--- config.mk ---
export PLATFORM = ihp-sg13g2
export DESIGN_NAME = muldiv_sequencer
export DESIGN_NICKNAME = d
export VERILOG_FILES = /design/src/rtl/muldiv_pkg.sv /design/src/rtl/muldiv_step.sv /design/src/rtl/muldiv_sequencer.sv
export SDC_FILE = /design/constraint.sdc
export NUM_CORES = 1
export LEC_CHECK = 0
export BUFFER_PORTS_ARGS = -buffer_cell sg13g2_buf_2
export CELL_PAD_IN_SITES_DETAIL_PLACEMENT = 1
export CELL_PAD_IN_SITES_GLOBAL_PLACEMENT = 1
export CORE_MARGIN = 30
export CORE_UTILIZATION = 35
export CTS_BUF_LIST = sg13g2_buf_8 sg13g2_buf_16
export DETAILED_ROUTE_END_ITERATION = 7
export MAX_ROUTING_LAYER = Metal4
export PLACE_DENSITY_LB_ADDON = 0.1
export SETUP_SLACK_MARGIN = 0.05
export SLEW_MARGIN = 5
export SYNTH_ARGS = -nofsm -noshare
export SYNTH_HDL_FRONTEND = slang
export SYNTH_HIERARCHICAL = 1
export SYNTH_SLANG_ARGS = --single-unit
--- constraint.sdc ---
create_clock -name clk -period 4.5 [get_ports clk]
set_clock_uncertainty 0.1 [all_clocks]
set_input_delay 0.45 -clock clk [delete_from_list [all_inputs] [get_ports clk]]
set_output_delay 0.45 -clock clk [all_outputs]
set_load 0.005 [all_outputs]
--- src/rtl/muldiv_pkg.sv ---
// Shared types and constants for the RV32M multiply/divide sequencer.
// The ALU opcode values mirror the core decoder's M-extension encodings.
package muldiv_pkg;

  localparam int XLEN_DEFAULT = 32;
  localparam int ALUOP_WIDTH  = 5;

  localparam logic [ALUOP_WIDTH-1:0] ALU_MUL    = 5'd16;
  localparam logic [ALUOP_WIDTH-1:0] ALU_MULH   = 5'd17;
  localparam logic [ALUOP_WIDTH-1:0] ALU_MULHSU = 5'd18;
  localparam logic [ALUOP_WIDTH-1:0] ALU_MULHU  = 5'd19;
  localparam logic [ALUOP_WIDTH-1:0] ALU_DIV    = 5'd20;
  localparam logic [ALUOP_WIDTH-1:0] ALU_REM    = 5'd21;

  localparam logic [XLEN_DEFAULT-1:0] DIV_BY_ZERO_Q = 32'hFFFF_FFFF;
  localparam logic [XLEN_DEFAULT-1:0] OVF_Q         = 32'h8000_0000;

  typedef enum logic [1:0] {
    IDLE = 2'd0,
    CALC = 2'd1,
    DONE = 2'd2
  } state_t;

  function automatic logic isMulDivOp(input logic [ALUOP_WIDTH-1:0] op);
    return op inside {ALU_MUL, ALU_MULH, ALU_MULHSU, ALU_MULHU, ALU_DIV, ALU_REM};
  endfunction

endpackage

--- src/rtl/muldiv_step.sv ---
// One iteration of the magnitude datapath: a shift-add multiply step or a
// restoring-divide step over the {high, low} accumulator halves.
module muldiv_step
  import muldiv_pkg::*;
#(
  parameter int XLEN = XLEN_DEFAULT
) (
  input  logic              isDiv,
  input  logic [2*XLEN-1:0] acc,
  input  logic [XLEN-1:0]   shiftReg,
  input  logic [XLEN-1:0]   operand,
  output logic [2*XLEN-1:0] accNext,
  output logic [XLEN-1:0]   shiftNext
);

  logic [XLEN:0] addSum;
  logic [XLEN:0] remShift;
  logic [XLEN:0] diff;
  logic          noBorrow;

  always_comb begin
    addSum   = {1'b0, acc[2*XLEN-1:XLEN]} + (shiftReg[0] ? {1'b0, operand} : '0);
    remShift = {acc[2*XLEN-1:XLEN], shiftReg[XLEN-1]};
    noBorrow = (remShift >= {1'b0, operand});
    diff     = remShift - {1'b0, operand};
    if (isDiv) begin
      // Dividend bits stream in MSB-first; quotient bits shift into the low half.
      accNext   = {(noBorrow ? diff[XLEN-1:0] : remShift[XLEN-1:0]), acc[XLEN-2:0], noBorrow};
      shiftNext = {shiftReg[XLEN-2:0], 1'b0};
    end else begin
      // Multiplier bits consumed LSB-first; the carry lands in the product MSB.
      accNext   = {addSum, acc[XLEN-1:1]};
      shiftNext = {1'b0, shiftReg[XLEN-1:1]};
    end
  end

endmodule

--- src/rtl/muldiv_sequencer.sv ---
// Execute-stage RV32M sequencer: stalls the core while a 32-step multiply or
// divide runs on operand magnitudes, then retires the signed result in one pulse.
module muldiv_sequencer
  import muldiv_pkg::*;
#(
  parameter int XLEN = XLEN_DEFAULT
) (
  input  logic                   clk,
  input  logic                   rst_n,
  input  logic                   Valid,
  input  logic [ALUOP_WIDTH-1:0] AluOperation,
  input  logic [XLEN-1:0]        SrcA,
  input  logic [XLEN-1:0]        SrcB,
  input  logic                   Kill,
  output logic                   Stall,
  output logic                   Done,
  output logic [XLEN-1:0]        Result,
  output logic                   Busy
);

  localparam int CW = $clog2(XLEN) + 1;

  state_t                 state;
  logic [CW-1:0]          count;
  logic [2*XLEN-1:0]      acc;
  logic [XLEN-1:0]        shiftReg;
  logic [XLEN-1:0]        operand;
  logic [ALUOP_WIDTH-1:0] opReg;
  logic                   negQ;
  logic                   negR;

  logic            isM, isDivIn, signA, signB, divZero, divOvf, launch;
  logic [XLEN-1:0] magA, magB, fastResult, finalResult;
  logic [2*XLEN-1:0] stepAcc, product;
  logic [XLEN-1:0]   stepShift, quot, rem;
  logic              opIsDiv;

  always_comb begin
    isM     = isMulDivOp(AluOperation);
    isDivIn = (AluOperation == ALU_DIV) || (AluOperation == ALU_REM);
    signA   = (AluOperation != ALU_MULHU) && SrcA[XLEN-1];
    signB   = (AluOperation inside {ALU_MUL, ALU_MULH, ALU_DIV, ALU_REM}) && SrcB[XLEN-1];
    magA    = signA ? -SrcA : SrcA;
    magB    = signB ? -SrcB : SrcB;
    divZero = isDivIn && (SrcB == '0);
    divOvf  = isDivIn && (SrcA == {1'b1, {(XLEN-1){1'b0}}}) && (SrcB == '1);
    if (divZero)
      fastResult = (AluOperation == ALU_REM) ? SrcA : DIV_BY_ZERO_Q;
    else
      fastResult = (AluOperation == ALU_REM) ? '0 : OVF_Q;
    launch  = (state == IDLE) && Valid && isM && !Kill;
  end

  assign Stall   = launch || (state == CALC);
  assign Busy    = (state != IDLE);
  assign opIsDiv = (opReg == ALU_DIV) || (opReg == ALU_REM);

  muldiv_step #(.XLEN(XLEN)) u_step (
    .isDiv     (opIsDiv),
    .acc       (acc),
    .shiftReg  (shiftReg),
    .operand   (operand),
    .accNext   (stepAcc),
    .shiftNext (stepShift)
  );

  // Sign is applied once to the final iteration's output, never mid-run.
  always_comb begin
    product = negQ ? -stepAcc : stepAcc;
    quot    = negQ ? -stepAcc[XLEN-1:0] : stepAcc[XLEN-1:0];
    rem     = negR ? -stepAcc[2*XLEN-1:XLEN] : stepAcc[2*XLEN-1:XLEN];
    case (opReg)
      ALU_MUL:                         finalResult = product[XLEN-1:0];
      ALU_MULH, ALU_MULHSU, ALU_MULHU: finalResult = product[2*XLEN-1:XLEN];
      ALU_DIV:                         finalResult = quot;
      default:                         finalResult = rem;
    endcase
  end

  always_ff @(posedge clk or negedge rst_n) begin
    if (!rst_n) begin
      state    <= IDLE;
      count    <= '0;
      acc      <= '0;
      shiftReg <= '0;
      operand  <= '0;
      opReg    <= '0;
      negQ     <= 1'b0;
      negR     <= 1'b0;
      Result   <= '0;
      Done     <= 1'b0;
    end else begin
      Done <= 1'b0;
      if (Kill) begin
        state <= IDLE;
      end else begin
        case (state)
          IDLE: begin
            if (launch) begin
              opReg <= AluOperation;
              acc   <= '0;
              count <= '0;
              negQ  <= signA ^ signB;
              negR  <= signA;
              // Divide streams the dividend and subtracts the divisor; multiply
              // streams the multiplier and adds the multiplicand.
              shiftReg <= isDivIn ? magA : magB;
              operand  <= isDivIn ? magB : magA;
              if (divZero || divOvf) begin
                Result <= fastResult;
                Done   <= 1'b1;
                state  <= DONE;
              end else begin
                state <= CALC;
              end
            end
          end
          CALC: begin
            acc      <= stepAcc;
            shiftReg <= stepShift;
            count    <= count + 1'b1;
            if (count == CW'(XLEN-1)) begin
              Result <= finalResult;
              Done   <= 1'b1;
              state  <= DONE;
            end
          end
          DONE:    state <= IDLE;
          default: state <= IDLE;
        endcase
      end
    end
  end

endmodule

# After elaboration in Yosys (flattened, before gate mapping)
# Cells that the tools add are included.
[classes] n_addsub=8 n_lt_le_gt_ge=1 n_eq_ne=22 n_mux=35 n_bitwise=2 reduce_logical=24
[op_table] operator="two-way mux 32 bit" count=16
[op_table] operator="two-way mux 64 bit" count=3
[op_table] operator="negation 32 bit" count=4
[op_table] operator="one-hot mux 32 bit (2 select lines)" count=2
[op_table] operator="one-hot mux 64 bit (2 select lines)" count=1
[op_table] operator="one-hot mux 32 bit (3 select lines)" count=1
[op_table] operator="equality test 32 bit, second input constant" count=2
[op_table] operator="negation 64 bit" count=1
[op_table] operator="equality test 5 bit, second input constant" count=12
[op_table] operator="adder 32 x 32 -> 33 bit" count=1
[op_table] operator="greater-or-equal comparator 33 x 32 -> 1 bit" count=1
[op_table] operator="logical NOT 32 bit" count=1
[op_table] operator="subtractor 32 bit" count=1
[op_table] operator="one-hot mux 6 bit (2 select lines)" count=1
[op_table] operator="logical AND 1 bit" count=8
[op_table] operator="two-way mux 2 bit" count=4
[op_table] operator="adder 6 x 1 -> 6 bit, second input constant" count=1
[op_table] operator="equality test 6 x 5 -> 1 bit, second input constant" count=1
[op_table] operator="two-way mux 6 bit" count=1
[op_table] operator="AND reduction 3 bit" count=2
[op_table] operator="nonzero test 6 bit" count=1
[op_table] operator="!= test 5 bit, second input constant" count=1
[op_table] operator="AND reduction 5 bit" count=1
[op_table] operator="logical OR 1 bit" count=4
[op_table] operator="16 further kinds" count=21
[word_totals] reg_bits=176 input_bits=73 output_inout_bits=35 wordCells=102

# Depth between registers and ports, before layout
# Gate-level depths: netlist of the first run.
[depth] ltp_word=9 depth_mapped=28 ltp_nobuf=23

# Cells and area by module
# The synthesis of the first run kept the hierarchy.
[modules_own_cells] module="muldiv_sequencer" n_inst=1 cells_per_inst=1601 area_per_inst_um2=22707.1 seq_area_each_um2=8622.0
[modules_own_cells] module="muldiv_step" n_inst=1 cells_per_inst=963 area_per_inst_um2=9729.8 seq_area_each_um2=0.0

# Least setup slack after synthesis of the first run
# No wires, ideal clock.
[synth_timing] path_kind="register -> register" start="register acc[35]" end="register Result[31]" setup_ns=0.125 arrival_ns=3.426 required_time_ns=4.275 setup_slack_ns=0.849 path_stages_with_launch=29 n_path_buf=5 synth_period_minus_slack_ns=3.651 path_cell_list="dfrbpq_1 > buf_4 > nor2b_1 > nor3_1 > nand4_1 > a21oi_1 > o21ai_1 > nand3_1 > nand4_1 > buf_2 > o21ai_1 > nand3_1 > nand4_1 > nand3_1 > o21ai_1 > nand2_2 > buf_4 > nor3_2 > xnor2_1 > a21oi_1 > buf_1 > nor4_1 > nand4_1 > buf_1 > nor2_1 > and3_1 > mux2_1 > nor4_1 > o21ai_1"
[synth_between] elab_chain_len=8 elab_cells_between_ends=14 classes_between="add/sub (5); order compare (1); mux (8)"
[synth_rtl] item="start: declaration" line="muldiv_sequencer.sv:25" text="logic [2*XLEN-1:0] acc;"
[synth_rtl] item="start signal: assignment" line="muldiv_sequencer.sv:119" text="acc <= stepAcc;"
[synth_rtl] item="subtractor 32 bit or greater-or-equal comparator 33 x 32 -> 1 bit (tied branches)" line="muldiv_step.sv:25, muldiv_step.sv:24"
[synth_rtl] item="two-way mux 32 bit" line="muldiv_step.sv:28" text="accNext = {(noBorrow ? diff[XLEN-1:0] : remShift[XLEN-1:0]), acc[XLEN-2:0], noBorrow};"
[synth_rtl] item="two-way mux 64 bit (*)" line="muldiv_step.sv:26" text="if (isDiv) begin"
[synth_rtl] item="net stepAcc[47]" line="muldiv_sequencer.sv:34" text="logic [2*XLEN-1:0] stepAcc, product;"
[synth_rtl] item="negation 64 bit or negation 32 bit (tied branches)" line="muldiv_sequencer.sv:69, muldiv_sequencer.sv:71"
[synth_rtl] item="two-way mux 64 bit or two-way mux 32 bit (tied branches)" line="muldiv_sequencer.sv:69, muldiv_sequencer.sv:71"
[synth_rtl] item="one-hot mux 32 bit (3 select lines) (*)" line="muldiv_sequencer.sv:72" text="case (opReg)"
[synth_rtl] item="two-way mux 32 bit (*)" line="muldiv_sequencer.sv:122" text="if (count == CW'(XLEN-1)) begin"
[synth_rtl] item="one-hot mux 32 bit (2 select lines) (*)" line="muldiv_sequencer.sv:97" text="case (state)"
[synth_rtl] item="end signal: assignment" line="muldiv_sequencer.sv:110" text="Result <= fastResult;"
[synth_rtl] item="end signal: assignment" line="muldiv_sequencer.sv:123" text="Result <= finalResult;"
[synth_rtl] item="end: declaration" line="muldiv_sequencer.sv:17" text="output logic [XLEN-1:0] Result,"
# The timed path passes the listed nets; every way through them passes the cells marked *. The select of a mux whose other input is x is not followed.
# A chain may end at the register's enable or synchronous reset.

# Worst setup path in the final report of the first run
[layout_timing] start="register operand[2]" end="register Result[15]"
[layout_between] elab_chain_len=8 elab_cells_between_ends=15 classes_between="add/sub (5); order compare (1); mux (9)"
[layout_rtl] item="start: declaration" line="muldiv_sequencer.sv:27" text="logic [XLEN-1:0] operand;"
[layout_rtl] item="start signal: assignment" line="muldiv_sequencer.sv:108" text="operand <= isDivIn ? magB : magA;"
[layout_rtl] item="two-way mux 32 bit (tied with other cells)" line="muldiv_step.sv:22" text="addSum = {1'b0, acc[2*XLEN-1:XLEN]} + (shiftReg[0] ? {1'b0, operand} : '0);"
[layout_rtl] item="adder 32 x 32 -> 33 bit or two-way mux 32 bit (tied branches)" line="muldiv_step.sv:22, muldiv_step.sv:28"
[layout_rtl] item="two-way mux 64 bit (*)" line="muldiv_step.sv:26"
[layout_rtl] item="net stepAcc[34]" line="muldiv_sequencer.sv:34"
[layout_rtl] item="negation 64 bit or negation 32 bit (tied branches)" line="muldiv_sequencer.sv:69, muldiv_sequencer.sv:71"
[layout_rtl] item="two-way mux 64 bit or two-way mux 32 bit (tied branches)" line="muldiv_sequencer.sv:69, muldiv_sequencer.sv:71"
[layout_rtl] item="one-hot mux 32 bit (3 select lines) (*)" line="muldiv_sequencer.sv:72"
[layout_rtl] item="two-way mux 32 bit (*)" line="muldiv_sequencer.sv:122"
[layout_rtl] item="one-hot mux 32 bit (2 select lines) (*)" line="muldiv_sequencer.sv:97"
# Marks and branches as above.

==> summary.md, run 1 <==
- 38.2% — combinational fraction of design power
- max-fanout violations — failing checks
- 364 um — Die X
- 0 — initial antenna violation count
- 220 ps — Max stage delay on crit path
- 49 — Inserted Clock Buffers
- 0 — count of inserted tapcells
- register to register — worst hold-check path type
- 3370 nW — Leakage Power
- 108 — number of placed I/O pins
- 26.6% — part of the Yosys area used for sequential elements
- 0 — setup violation total in the final timing report
- 0 — number of routed nets with antenna violations
- 1 — pins over their fanout limit
- 29 — number of cell instances on the worst register-to-register path
- 6830 — number of filler instances in the final layout
- simple AND/OR/NAND/NOR gates — kind of cell adding the most delay to the critical path
- 8 — largest fanout on the critical path
- 280 ps — worst reg-to-reg setup slack
- true — unrepaired setup endpoints after global routing
- register to register — worst setup path class
- 14.4% — total routing resource utilization after global routing
- 80 — standard-cell rows
- Result[15] — endpoint of the worst register-to-register path
- 158000 um — global-route wire length before repair
- 0.00518 W — Internal
- operand[2] — Setup crit start
- 20900 um^2 — area used by multi-input combinational logic
- o21ai_1 — Crit path top cell by count
- 35.3% — initial standard-cell utilization of the core
- 1205 — number of design-rule violations left by the first detailed-router iteration
- 29 — logic depth of the worst path, buffers included
- 8640 um^2 — area taken by flip-flops and latches
- 2564 — synthesized instance count
- dfrbpq_1 — top flip-flop cell by instance count after synthesis
- 0.00284 W — Net Switching
- 30 ps — clock-pin slew of the registers on the worst-case setup and hold paths
- 28.2% — Clk pwr share
- 4010 um — Metal4 layer wire length in the routed design
- 38.5 um — wire length per cell after detailed routing
- 32400 um^2 — combined area of all synthesized cells
- 93.8% — final clock period utilization by the worst path
- register — CP startpoint kind
- 3 — maximum clock insertion buffer count
- 4300 ps — data arrival time at the worst-slack endpoint
- 53400 um — Metal3 wire len
- 90800 um — total half-perimeter wirelength after legalization and detailed placement
- 310 ps — worst skew pair latency
- operand[2] — worst reg2reg path startpoint
- 364 um — overall die height
- 683 ps — Least-Margin Pin Slew
- 109000 um — post-detailed-routing wire length
- 12.4% — relative area change from synthesis to final layout
- 0.00802 W — final total power
- 5 — number of levels the H-tree was split into
- 33.6% — share of total power in sequential cells
- 9.38% — fraction of final layout cells sized beyond drive strength 1
- 107 — input/output buffers
- 35.4% — switching portion of total power
- 133000 um^2 — Die Outline Area
- 0 — antenna diode instance count
- 4580 ps — WP data required
- 91900 um^2 — Std-Cell Core Area
- built — TritonCTS clock tree
- buf_16 — Clock Root Buffer
- 3.83 mV — Max rail drop VDD
- register — type of element capturing the critical path
- 0 — leftover overflow at the end of global routing
- 0 — number of max-slew violations in the final report
- 220 nW/um^2 — cell area power density
- 182 ps — Worst Hold Slack
- 6 — buffers plus inverters on the worst setup path
- 37 — count of different cell masters after synthesis
- 12.7 um^2 — Synth Area per Inst
- finished, violations left — run status
- 0 — number of maximum-capacitance violations
- 2637 — net count after synthesis
- 6.95 — ratio of routed vias to standard cells
- 5 — number of iterations in the first detailed-routing pass
- 237 MHz — highest achievable clock rate
- 20500 — via count of the first global-routing pass
- 2894 — Final #Nets
- 176 — number of sinks on the clock net
- 72.7% — normalized max-slew margin
- Result[15] — crit path to
- 51700 um — total routed wire length on the Metal2 layer
- 0 — number of remaining DRC errors
- 176 — Synth Register Bits
- dfrbpq_2 — Critical Path Slowest Stage Cell
- 0 — final hold violations
- 4220 ps — clock period minus worst slack
- 4 — synthesis warning total
- 17 — pin count of the biggest net entering global routing
- 0.686 — routability congestion estimate from global placement
- 19700 — total number of vias
==> cells in the final DEF, fill, tap and decap left out, types with 13 or more instances in the layout <==
master and count:
o21ai_1 281, nand2b_1 73, a21o_1 43, nor4_2 21, dfrbpq_1 166, nand3_1 67, xnor2_1 160, inv_1 169
buf_16 49, nor2_1 236, or3_1 14, a21oi_1 165, or4_1 13, nand2_1 217, buf_2 139, or2_1 30
a22oi_1 122, xor2_1 58, and4_1 13, and3_1 22, nand3b_1 15, mux2_1 112, and2_1 46, buf_1 310
nor2b_1 33, nand4_1 48, a221oi_1 55, nor3_1 65, nor4_1 36
==> per-stage QoR <==
step,utilization (%),instances,setup WS [ps],TNS [ps],area [um^2]
5_1_grt,39.7,2835,-81.9,-213,36400
4_1_cts,39.2,2806,-7.04,-7.04,36000
3_5_place_dp,36.5,2734,-163,-369,33600
2_1_floorplan,-,2564,849,0,32400
6_report,39.7,2835,280,0,36400
3_3_place_gp,36.5,2734,-37.4,-39.3,33600
==> synthesized netlist by cell type, types with 55 or more instances <==
master | number | area [um^2]
xnor2_1 | 160 | 2320
xor2_1 | 58 | 842
dfrbpq_1 | 176 | 8620
inv_1 | 155 | 844
nand2b_1 | 73 | 662
nor2_1 | 238 | 1730
nor3_1 | 68 | 617
a22oi_1 | 122 | 1320
a221oi_1 | 55 | 798
buf_1 | 197 | 1430
a21oi_1 | 171 | 1550
o21ai_1 | 281 | 2550
nand3_1 | 67 | 608
mux2_1 | 112 | 2030
nand2_1 | 218 | 1580
==> cell families after synthesis <==
logic type	Yosys count	synth area share, %
mux	112	6.26
simple gates	970	26.8
flops	176	26.6
xor+xnor	218	9.76
buf+inv	414	9.63
compound gates	674	21.0
==> registers in the layout (all words and copies together), names as in the netlist <==
register  flops
opReg         5
operand      32
Done          1
acc          64
negQ          1
Result       32
negR          1
state         2
count         6
shiftReg     32
==> worst min-delay path by stage <==
stage	start	end	slack, ps	cells past startpoint
3_5_place_dp	opReg[3]	opReg[3]	180	1
5_1_grt	opReg[3]	opReg[3]	190	1
3_3_place_gp	opReg[3]	opReg[3]	170	1
6_report	opReg[3]	opReg[3]	180	1
4_1_cts	opReg[3]	opReg[3]	190	1
2_1_floorplan	operand[18]	operand[18]	160	2
==> routing by layer <==
layer   vias to the layer above  track usage, %  share of wire (%)
Metal5                        -               -                  0
Metal4                        0           0.272                3.7
Metal3                      496            18.6                 49
Metal2                     9665            23.4                 47
Metal1                     9531               -                  -
==> power groups by stage <==
| stage | clock network [W] | logic (W) | registers [W] |
|---|---|---|---|
| 2_1_floorplan | 0 | 0.00203 | 0.00254 |
| 3_3_place_gp | 0 | 0.00283 | 0.00269 |
| 3_5_place_dp | 0 | 0.00286 | 0.00271 |
| 4_1_cts | 0.00227 | 0.00290 | 0.00269 |
| 5_1_grt | 0.00234 | 0.00332 | 0.00273 |
| 6_report | 0.00226 | 0.00306 | 0.00270 |
==> layout make-up <==
type                    count  share of cell area, %
clock buffers              49                   6.10
clock inverters            16                  0.239
inverters                 155                   2.32
multi-input cells        1974                   57.2
flip-flops and latches    176                   23.7
repair buffers            465                   10.4
==> worst reg2reg max path: cells and delay by family, from the launching register on <==
family | cells | stage delay (ps)
AOI/OAI and AO/OA | 8 | 1140
and+or+nand+nor | 13 | 1590
xor gates and xnor gates | 2 | 220
DFF | 1 | 220
buffers and inverters | 6 | 830
==> what timing repair did <==
action	in CTS	in global routing
pin swaps	5	41
gates resized for setup	5	49
endpoints found under the setup margin	13	30
hold buffers	0	0
setup buffers	7	29
(Power assumes the default switching activity.)
==> inputs of run 2 (changes only) <==
- ABC_AREA: unset -> 1
- SKIP_LAST_GASP: unset -> 1
==> run 2 against run 1 <==
- first-iteration DRC count up 1.1%
- the run ends with max-fanout violations, negative setup slack unresolved
- flip-flop and latch count unchanged
- register-to-register slack worse by 860 ps
- largest power group unchanged
- fmax down 17%
- wire length up 0.63%
- clock power about the same
- combinational power up 88%
- non-clock buffer count up 342
==> summary.md, run 2 <==
- 0 — initial antenna violation count, unchanged
- 64 — flip-flop count of the largest register after layout, unchanged
- 0.490% — multiplexer area fraction after synthesis, -5.8 points
- 11.2 um^2 — Synth Area per Inst, -11%
- 0.00452 W — Net Switching, +59%
- 7 — largest fanout on the critical path, -1
- 27.7% — share of total power in sequential cells, -5.9 points
- 2 — buffers plus inverters on the worst setup path, -4
- 17 — pin count of the biggest net entering global routing, unchanged
- 35.5% — initial standard-cell utilization of the core, +0.17 points
- 0.691 — routability congestion estimate from global placement, +0.61%
- nand2_1 — most frequent cell after synthesis
- 34.2% — fraction of the mapped netlist area in simple logic gates, +7.3 points
- 608 ps — Least-Margin Pin Slew, -75.0 ps
- 29600 um^2 — combined area of all synthesized cells, -8.8%
- 49 — Inserted Clock Buffers, unchanged
- 4 — synthesis warning total, unchanged
- 3422 — Final #Nets, +18%
- 27.6% — relative area change from synthesis to final layout
- 6.15 — ratio of routed vias to standard cells, -12%
- 3078 — Placed Cells, +13%
- 3 — maximum clock insertion buffer count, unchanged
- 29.1% — part of the Yosys area used for sequential elements, +2.5 points
- -583 ps — least setup slack across all paths after layout, -863 ps
- 16.0% — total routing resource utilization after global routing, +1.5 points
- 13.7% — fraction of final layout cells sized beyond drive strength 1, +4.3 points
- 26.0% — global routing Metal2 resource utilization, +2.6 points
- 0.564% — global routing usage on Metal4, +0.29 points
- 20 ps — clock-pin slew of the registers on the worst-case setup and hold paths, about the same
- simple AND/OR/NAND/NOR gates — largest family of logic cells by synthesized area
- true — unrepaired setup endpoints after global routing
- buf_1 (639), nand2_1 (370), inv_1 (354), o21ai_1 (298), nor2_1 (277) — most frequent cells in the layout
- 1218 — number of design-rule violations left by the first detailed-router iteration, +1.1%
- 310 ps — worst skew pair latency, about the same
- buf_1 — most common library cell in the layout ignoring fill and taps
- 88100 um — total half-perimeter wirelength after legalization and detailed placement, -2.9%
- register — type of element capturing the critical path
- 220 ps — Max stage delay on crit path, about the same
- register — CP startpoint kind
- 5080 ps — clock period minus worst slack, +863 ps
- 113% — final clock period utilization by the worst path, +19 points
- 5150 ps — data arrival time at the worst-slack endpoint, +850 ps
- Metal2 — Most Crowded Layer GR
- built — TritonCTS clock tree
- simple AND/OR/NAND/NOR gates — kind of cell adding the most delay to the critical path
- 4560 ps — WP data required, -20 ps
- 3363 — final non-filler cell total, +19%
- 107 — input/output buffers, unchanged
- 8.18 mV — Max rail drop VDD, +110%
- 2706 — net count after synthesis, +2.6%
- register to register — worst hold-check path type
- 176 — Synth Register Bits, unchanged
- 0 — number of remaining DRC errors, unchanged
- 83400 um^2 — Std-Cell Core Area, -9.2%
- 76 — standard-cell rows, -5.0%
- nand2_2 — Crit path top cell by count
- 40.9% — switching portion of total power, +5.5 points
- 4.76% — parity-gate share of the synthesized area counting xor and xnor cells, -5.0 points
- 20.4% — compound-gate portion of the synthesized area, -0.60 points
- 37800 um^2 — design area, +3.6%
- buf_16 — Clock Root Buffer
- 20.3% — Clk pwr share, -7.9 points
- 1 — pins over their fanout limit, unchanged
- 108 — number of placed I/O pins, unchanged
- dfrbpq_1 (29%), nand2_1 (10%), o21ai_1 (9.1%) — most area-consuming cells after synthesis
- 197 MHz — highest achievable clock rate, -17%
- 0 — number of max-slew violations in the final report, unchanged
- 2680 nW — Leakage Power, -20%
- 110000 um — post-detailed-routing wire length, +0.63%
- finished, violations left — run status
- 351 um — Die X, -3.7%
- register to register — worst setup path class
- 32 — setup violation total in the final timing report, +32
- 351 um — overall die height, -3.7%
- 161000 um — global-route wire length before repair, +2.1%
- 29.1% — fraction of post-synthesis cell area in the top cell type by area, +2.5 points
- 0 — final hold violations, unchanged
- 123000 um^2 — Die Outline Area, -7.3%
- 0 — count of hold-fix buffers inserted at cts, unchanged
- 75.7% — normalized max-slew margin, +3.0 points
- 6496 — number of filler instances in the final layout, -4.9%
- dfrbpq_1 — biggest area consumer among synthesized cells
- 20.2% — Metal3 usage, +1.6 points
- 292 nW/um^2 — cell area power density, +33%
- acc — most flop-heavy register
- 32.6 um — wire length per cell after detailed routing, -15%
- 5 — number of levels the H-tree was split into, unchanged
- 0 — number of maximum-capacitance violations, unchanged
- 21500 — via count of the first global-routing pass, +4.8%
- 0 — count of inserted tapcells, unchanged
- 0 — leftover overflow at the end of global routing, unchanged
- nand2_1 (414), inv_1 (348), nor2_1 (312) — commonest cells in the netlist
- 36 — count of different cell masters after synthesis, -2.7%
- 32900 um^2 — area post-placement, -1.9%
- 4 — number of iterations in the first detailed-routing pass, -1
- 0 — number of routed nets with antenna violations, unchanged
- 52.0% — combinational fraction of design power, +14 points
- 176 — number of sinks on the clock net, unchanged
- 0 — antenna diode instance count, unchanged
- 2633 — synthesized instance count, +2.7%
- 0.00652 W — Internal, +26%
- o21ai_1 — Critical Path Slowest Stage Cell
- dfrbpq_1 — top flip-flop cell by instance count after synthesis
- 20700 — total number of vias, +5.0%
- max-fanout violations, negative setup slack — failing checks
==> run 2: changes by cell type after synthesis, sizes merged, moves of 42 or more <==
| cell | change |
|---|---|
| mux2 | -104 |
| nor2 | +79 |
| a22oi | -99 |
| a21oi | +98 |
| buf | -117 |
| xor2 | -44 |
| nor4 | -45 |
| xnor2 | -77 |
| inv | +198 |
| nand2b | -44 |
| nand3 | +102 |
| and2 | -42 |
| nand2 | +244 |
==> run 2: worst paths after layout <==
check,startpoint,to,slack [ps],cells after the start
min in group asynchronous,rst_n,Result[27],600,2
min,opReg[3],opReg[3],180,1
max reg2reg,shiftReg[31],Result[0],-580,57
max in group asynchronous,rst_n,acc[46],2880,5
min reg2reg,opReg[3],opReg[3],180,1
max,shiftReg[31],Result[0],-580,57
==> run 2: power groups by stage <==
stage | Combinational (W) | Clock (W) | Sequential [W]
after floorplan | 0.00285 | 0 | 0.00295
after global placement | 0.00459 | 0 | 0.00306
after detailed placement | 0.00468 | 0 | 0.00306
after CTS | 0.00533 | 0.00225 | 0.00305
after global routing | 0.00632 | 0.00232 | 0.00310
final | 0.00574 | 0.00224 | 0.00306
==> run 2: cell families after synthesis <==
kind of cell,Yosys count
AND/OR/NAND/NOR,1220
XOR/XNOR,97
AO/OA/AOI/OAI,637
multiplexers,8
flip-flops,176
buffers and inverters,495
==> run 2: repair_timing <==
item / 4_1_cts / 5_1_grt
setup buffers: 219 / 45
pin swaps: 60 / 75
resized for setup: 90 / 93
hold endpoints to repair: 0 / 0
endpoints found under the setup margin: 32 / 48
==> run 2: through the flow <==
step | util [%] | hold slack, ps | setup slack, ps | power [W] | setup TNS, ps
5_1_grt | 45.3 | 190 | -1040 | 0.0117 | -30800
3_3_place_gp | 39.5 | 172 | -460 | 0.00765 | -8340
3_5_place_dp | 39.5 | 172 | -606 | 0.00774 | -12550
2_1_floorplan | - | 158 | -99.4 | 0.00579 | -1590
4_1_cts | 44.6 | 179 | -224 | 0.0106 | -5390
6_report | 45.3 | 183 | -583 | 0.0110 | -16070
==> run 2: area by class of cell <==
type / instances / area, um^2 / area share [%]
clock inverter: 16 / 87.1 / 0.231
timing repair buffer: 807 / 6450 / 17.1
multi-input combinational: 1962 / 18400 / 48.7
clock buffer: 49 / 2220 / 5.89
sequential: 176 / 8630 / 22.9
inverter: 353 / 1980 / 5.25
==> run 2: routing by layer <==
| layer | share of wire, % | routed length (um) |
|---|---|---|
| Metal5 | 0 | 0 |
| Metal4 | 4.1 | 4510 |
| Metal3 | 48 | 53200 |
| Metal2 | 47 | 52000 |
==> inputs of run 3 (changes only) <==
- CORE_MARGIN: 30 -> 20
- RECOVER_POWER: unset -> 50
==> run 3 against run 2 <==
- the run still ends with max-fanout violations, negative setup slack unresolved
- cell area fell by 1.5%
- cell count decreased by 1.3%
- fmax shrank 0.36%
- via count decreased by 0.27%
- worst hold slack got worse by 8.2 ps
- core utilization decreased by 0.67 points
==> summary.md, run 3 (synthesis results as in run 2) <==
- 25.7% — relative area change from synthesis to final layout
- 196 MHz — highest achievable clock rate, -0.36%
- operand[2] — worst reg2reg path startpoint
- 3 — buffers plus inverters on the worst setup path, +1
- 49 — Inserted Clock Buffers, unchanged
- acc — most flop-heavy register
- 3379 — Final #Nets, -1.3%
- 0 — number of max-slew violations in the final report, unchanged
- 28.3% — share of total power in sequential cells, +0.6 points
- 5100 ps — clock period minus worst slack, +18.2 ps
- 108000 um — post-detailed-routing wire length, -1.9%
- 113% — final clock period utilization by the worst path, +0.41 points
- register to register — worst hold-check path type
- buf_16 — Clock Root Buffer
- 6541 — number of filler instances in the final layout, +0.69%
- opReg[3] — worst hold start
- register — CP startpoint kind
- 17.8% — total routing resource utilization after global routing, +1.8 points
- 5 — number of iterations in the first detailed-routing pass, +1
- 86700 um — total half-perimeter wirelength after legalization and detailed placement, -1.6%
- 1 — pins over their fanout limit, unchanged
- true — unrepaired setup endpoints after global routing
- 35.5% — initial standard-cell utilization of the core, unchanged
- 3 — maximum clock insertion buffer count, unchanged
- 20600 — total number of vias, -0.27%
- 21.1% — Clk pwr share, +0.8 points
- 0.0108 W — final total power, -2.6%
- 289 nW/um^2 — cell area power density, -1.1%
- nand2_2 — Crit path top cell by count
- 590 ps — Least-Margin Pin Slew, -18.1 ps
- 14.2 mV — Max rail drop VDD, +73%
- 1306 — number of design-rule violations left by the first detailed-router iteration, +7.2%
- 76 — standard-cell rows, unchanged
- 32 — setup violation total in the final timing report, unchanged
- 0 — count of inserted tapcells, unchanged
- 4420 um — Metal4 layer wire length in the routed design, -2.0%
- register to register — worst setup path class
- 30 ps — clock-pin slew of the registers on the worst-case setup and hold paths, about the same
- Result[10] — endpoint of the worst register-to-register path
- 159000 um — global-route wire length before repair, -1.3%
- 0 — final hold violations, unchanged
- 50600 um — Metal3 wire len, -5.0%
- 44.6% — Core Util, Final, -0.67 points
- 2710 nW — Leakage Power, +1.2%
- 331 um — overall die height, -5.7%
- opReg[3] — worst hold path endpoint
- 5170 ps — data arrival time at the worst-slack endpoint, +20 ps
- dfrbpq_2 — Critical Path Slowest Stage Cell
- 0 — number of maximum-capacitance violations, unchanged
- 83400 um^2 — Std-Cell Core Area, unchanged
- 4570 ps — WP data required, about the same
- -826 ps — Post-Place Setup Slack, -220 ps
- -601 ps — least setup slack across all paths after layout, -18.2 ps
- 17 — pin count of the biggest net entering global routing, unchanged
- 300 ps — worst skew pair latency, about the same
- 200 ps — Max stage delay on crit path, -20 ps
- 50.6% — combinational fraction of design power, -1.4 points
- 107 — input/output buffers, unchanged
- 0.690 — routability congestion estimate from global placement, about the same
- 12.0% — fraction of final layout cells sized beyond drive strength 1, -1.7 points
- 108 — number of placed I/O pins, unchanged
- simple AND/OR/NAND/NOR gates — kind of cell adding the most delay to the critical path
- 5 — largest fanout on the critical path, -2
- -600 ps — worst reg-to-reg setup slack, -20 ps
- 52800 um — total routed wire length on the Metal2 layer, +1.4%
- buf_1 (638), nand2_1 (365), inv_1 (352), o21ai_1 (298), nor2_1 (286) — most frequent cells in the layout
- 5 — number of levels the H-tree was split into, unchanged
- 0.00444 W — Net Switching, -1.8%
- 0 — count of hold-fix buffers inserted at cts, unchanged
- built — TritonCTS clock tree
- buf_1 — most common library cell in the layout ignoring fill and taps
- 176 — number of sinks on the clock net, unchanged
- 331 um — Die X, -5.7%
- register — type of element capturing the critical path
- 0 — leftover overflow at the end of global routing, unchanged
- max-fanout violations, negative setup slack — failing checks
- 41.3% — switching portion of total power, +0.31 points
- 0 — number of remaining DRC errors, unchanged
- 0 — antenna diode instance count, unchanged
- 76.5% — normalized max-slew margin, +0.72 points
- 109000 um^2 — Die Outline Area, -11%
- 58 — number of cell instances on the worst register-to-register path, +1.8%
- 0 — initial antenna violation count, unchanged
- 21300 — via count of the first global-routing pass, -1.1%
- 0.00632 W — Internal, -3.1%
- 32.5 um — wire length per cell after detailed routing, -0.58%
- 64 — flip-flop count of the largest register after layout, unchanged
- 0 — number of routed nets with antenna violations, unchanged
- 6.21 — ratio of routed vias to standard cells, +1.0%
- finished, violations left — run status
- 1 — worst hold stages, unchanged
## run 3: through the flow
step / hold WS [ps] / setup TNS [ps] / cell area [um^2] / std cells
floorplan: 158 / -1590 / 29700 / 2633
global placement: 171 / -13390 / 32900 / 3073
detailed placement: 172 / -17390 / 32900 / 3073
CTS: 178 / -8320 / 36900 / 3325
global route: 194 / -27870 / 37200 / 3320
finish: 174 / -16780 / 37200 / 3320
## run 3: how the worst max path moves through the flow
stage                       from         end  slack, ps  depth (start not counted)
floorplan           shiftReg[31]  Result[22]       -100                         60
global placement         acc[32]  Result[31]       -660                         59
detailed placement    operand[2]  Result[31]       -830                         57
CTS                      acc[32]  Result[11]       -320                         59
global route          operand[2]   Result[0]       -930                         56
finish                operand[2]  Result[10]       -600                         58
## run 3: routing by layer
metal	GRT usage (%)	vias to the layer above	share of wire (%)
Metal1	-	10100	-
Metal2	30.0	9929	49
Metal3	21.7	571	47
Metal4	0.577	0	4.1
Metal5	-	-	0
## run 3: cell type report
type	count	area, um^2	share of cell area [%]
inverters	353	1980	5.34
multi-input cells	1962	18300	49.1
clock inverters	16	87.1	0.234
repair buffers	764	5990	16.1
flip-flops and latches	176	8630	23.2
clock buffers	49	2220	5.97
## run 3: worst reg2reg max path, delay by kind of cell, from the launching register on
kind / cells / stage delay (ps)
flops: 1 / 200
buf+inv: 3 / 310
simple gates: 51 / 3840
compound gates: 3 / 390
xor+xnor: 1 / 140
## run 3: what timing repair did
item,in CTS,in global routing
endpoints found under the setup margin,32,42
gates resized for setup,70,81
gates cloned,0,0
setup buffers,188,45
pin swaps,50,71
## run 3: power by group through the flow
stage / Combinational [W] / Clock [W] / Sequential, W
floorplan: 0.00285 / 0 / 0.00295
global placement: 0.00457 / 0 / 0.00305
detailed placement: 0.00466 / 0 / 0.00305
CTS: 0.00516 / 0.00227 / 0.00304
global route: 0.00596 / 0.00235 / 0.00309
finish: 0.00545 / 0.00227 / 0.00305
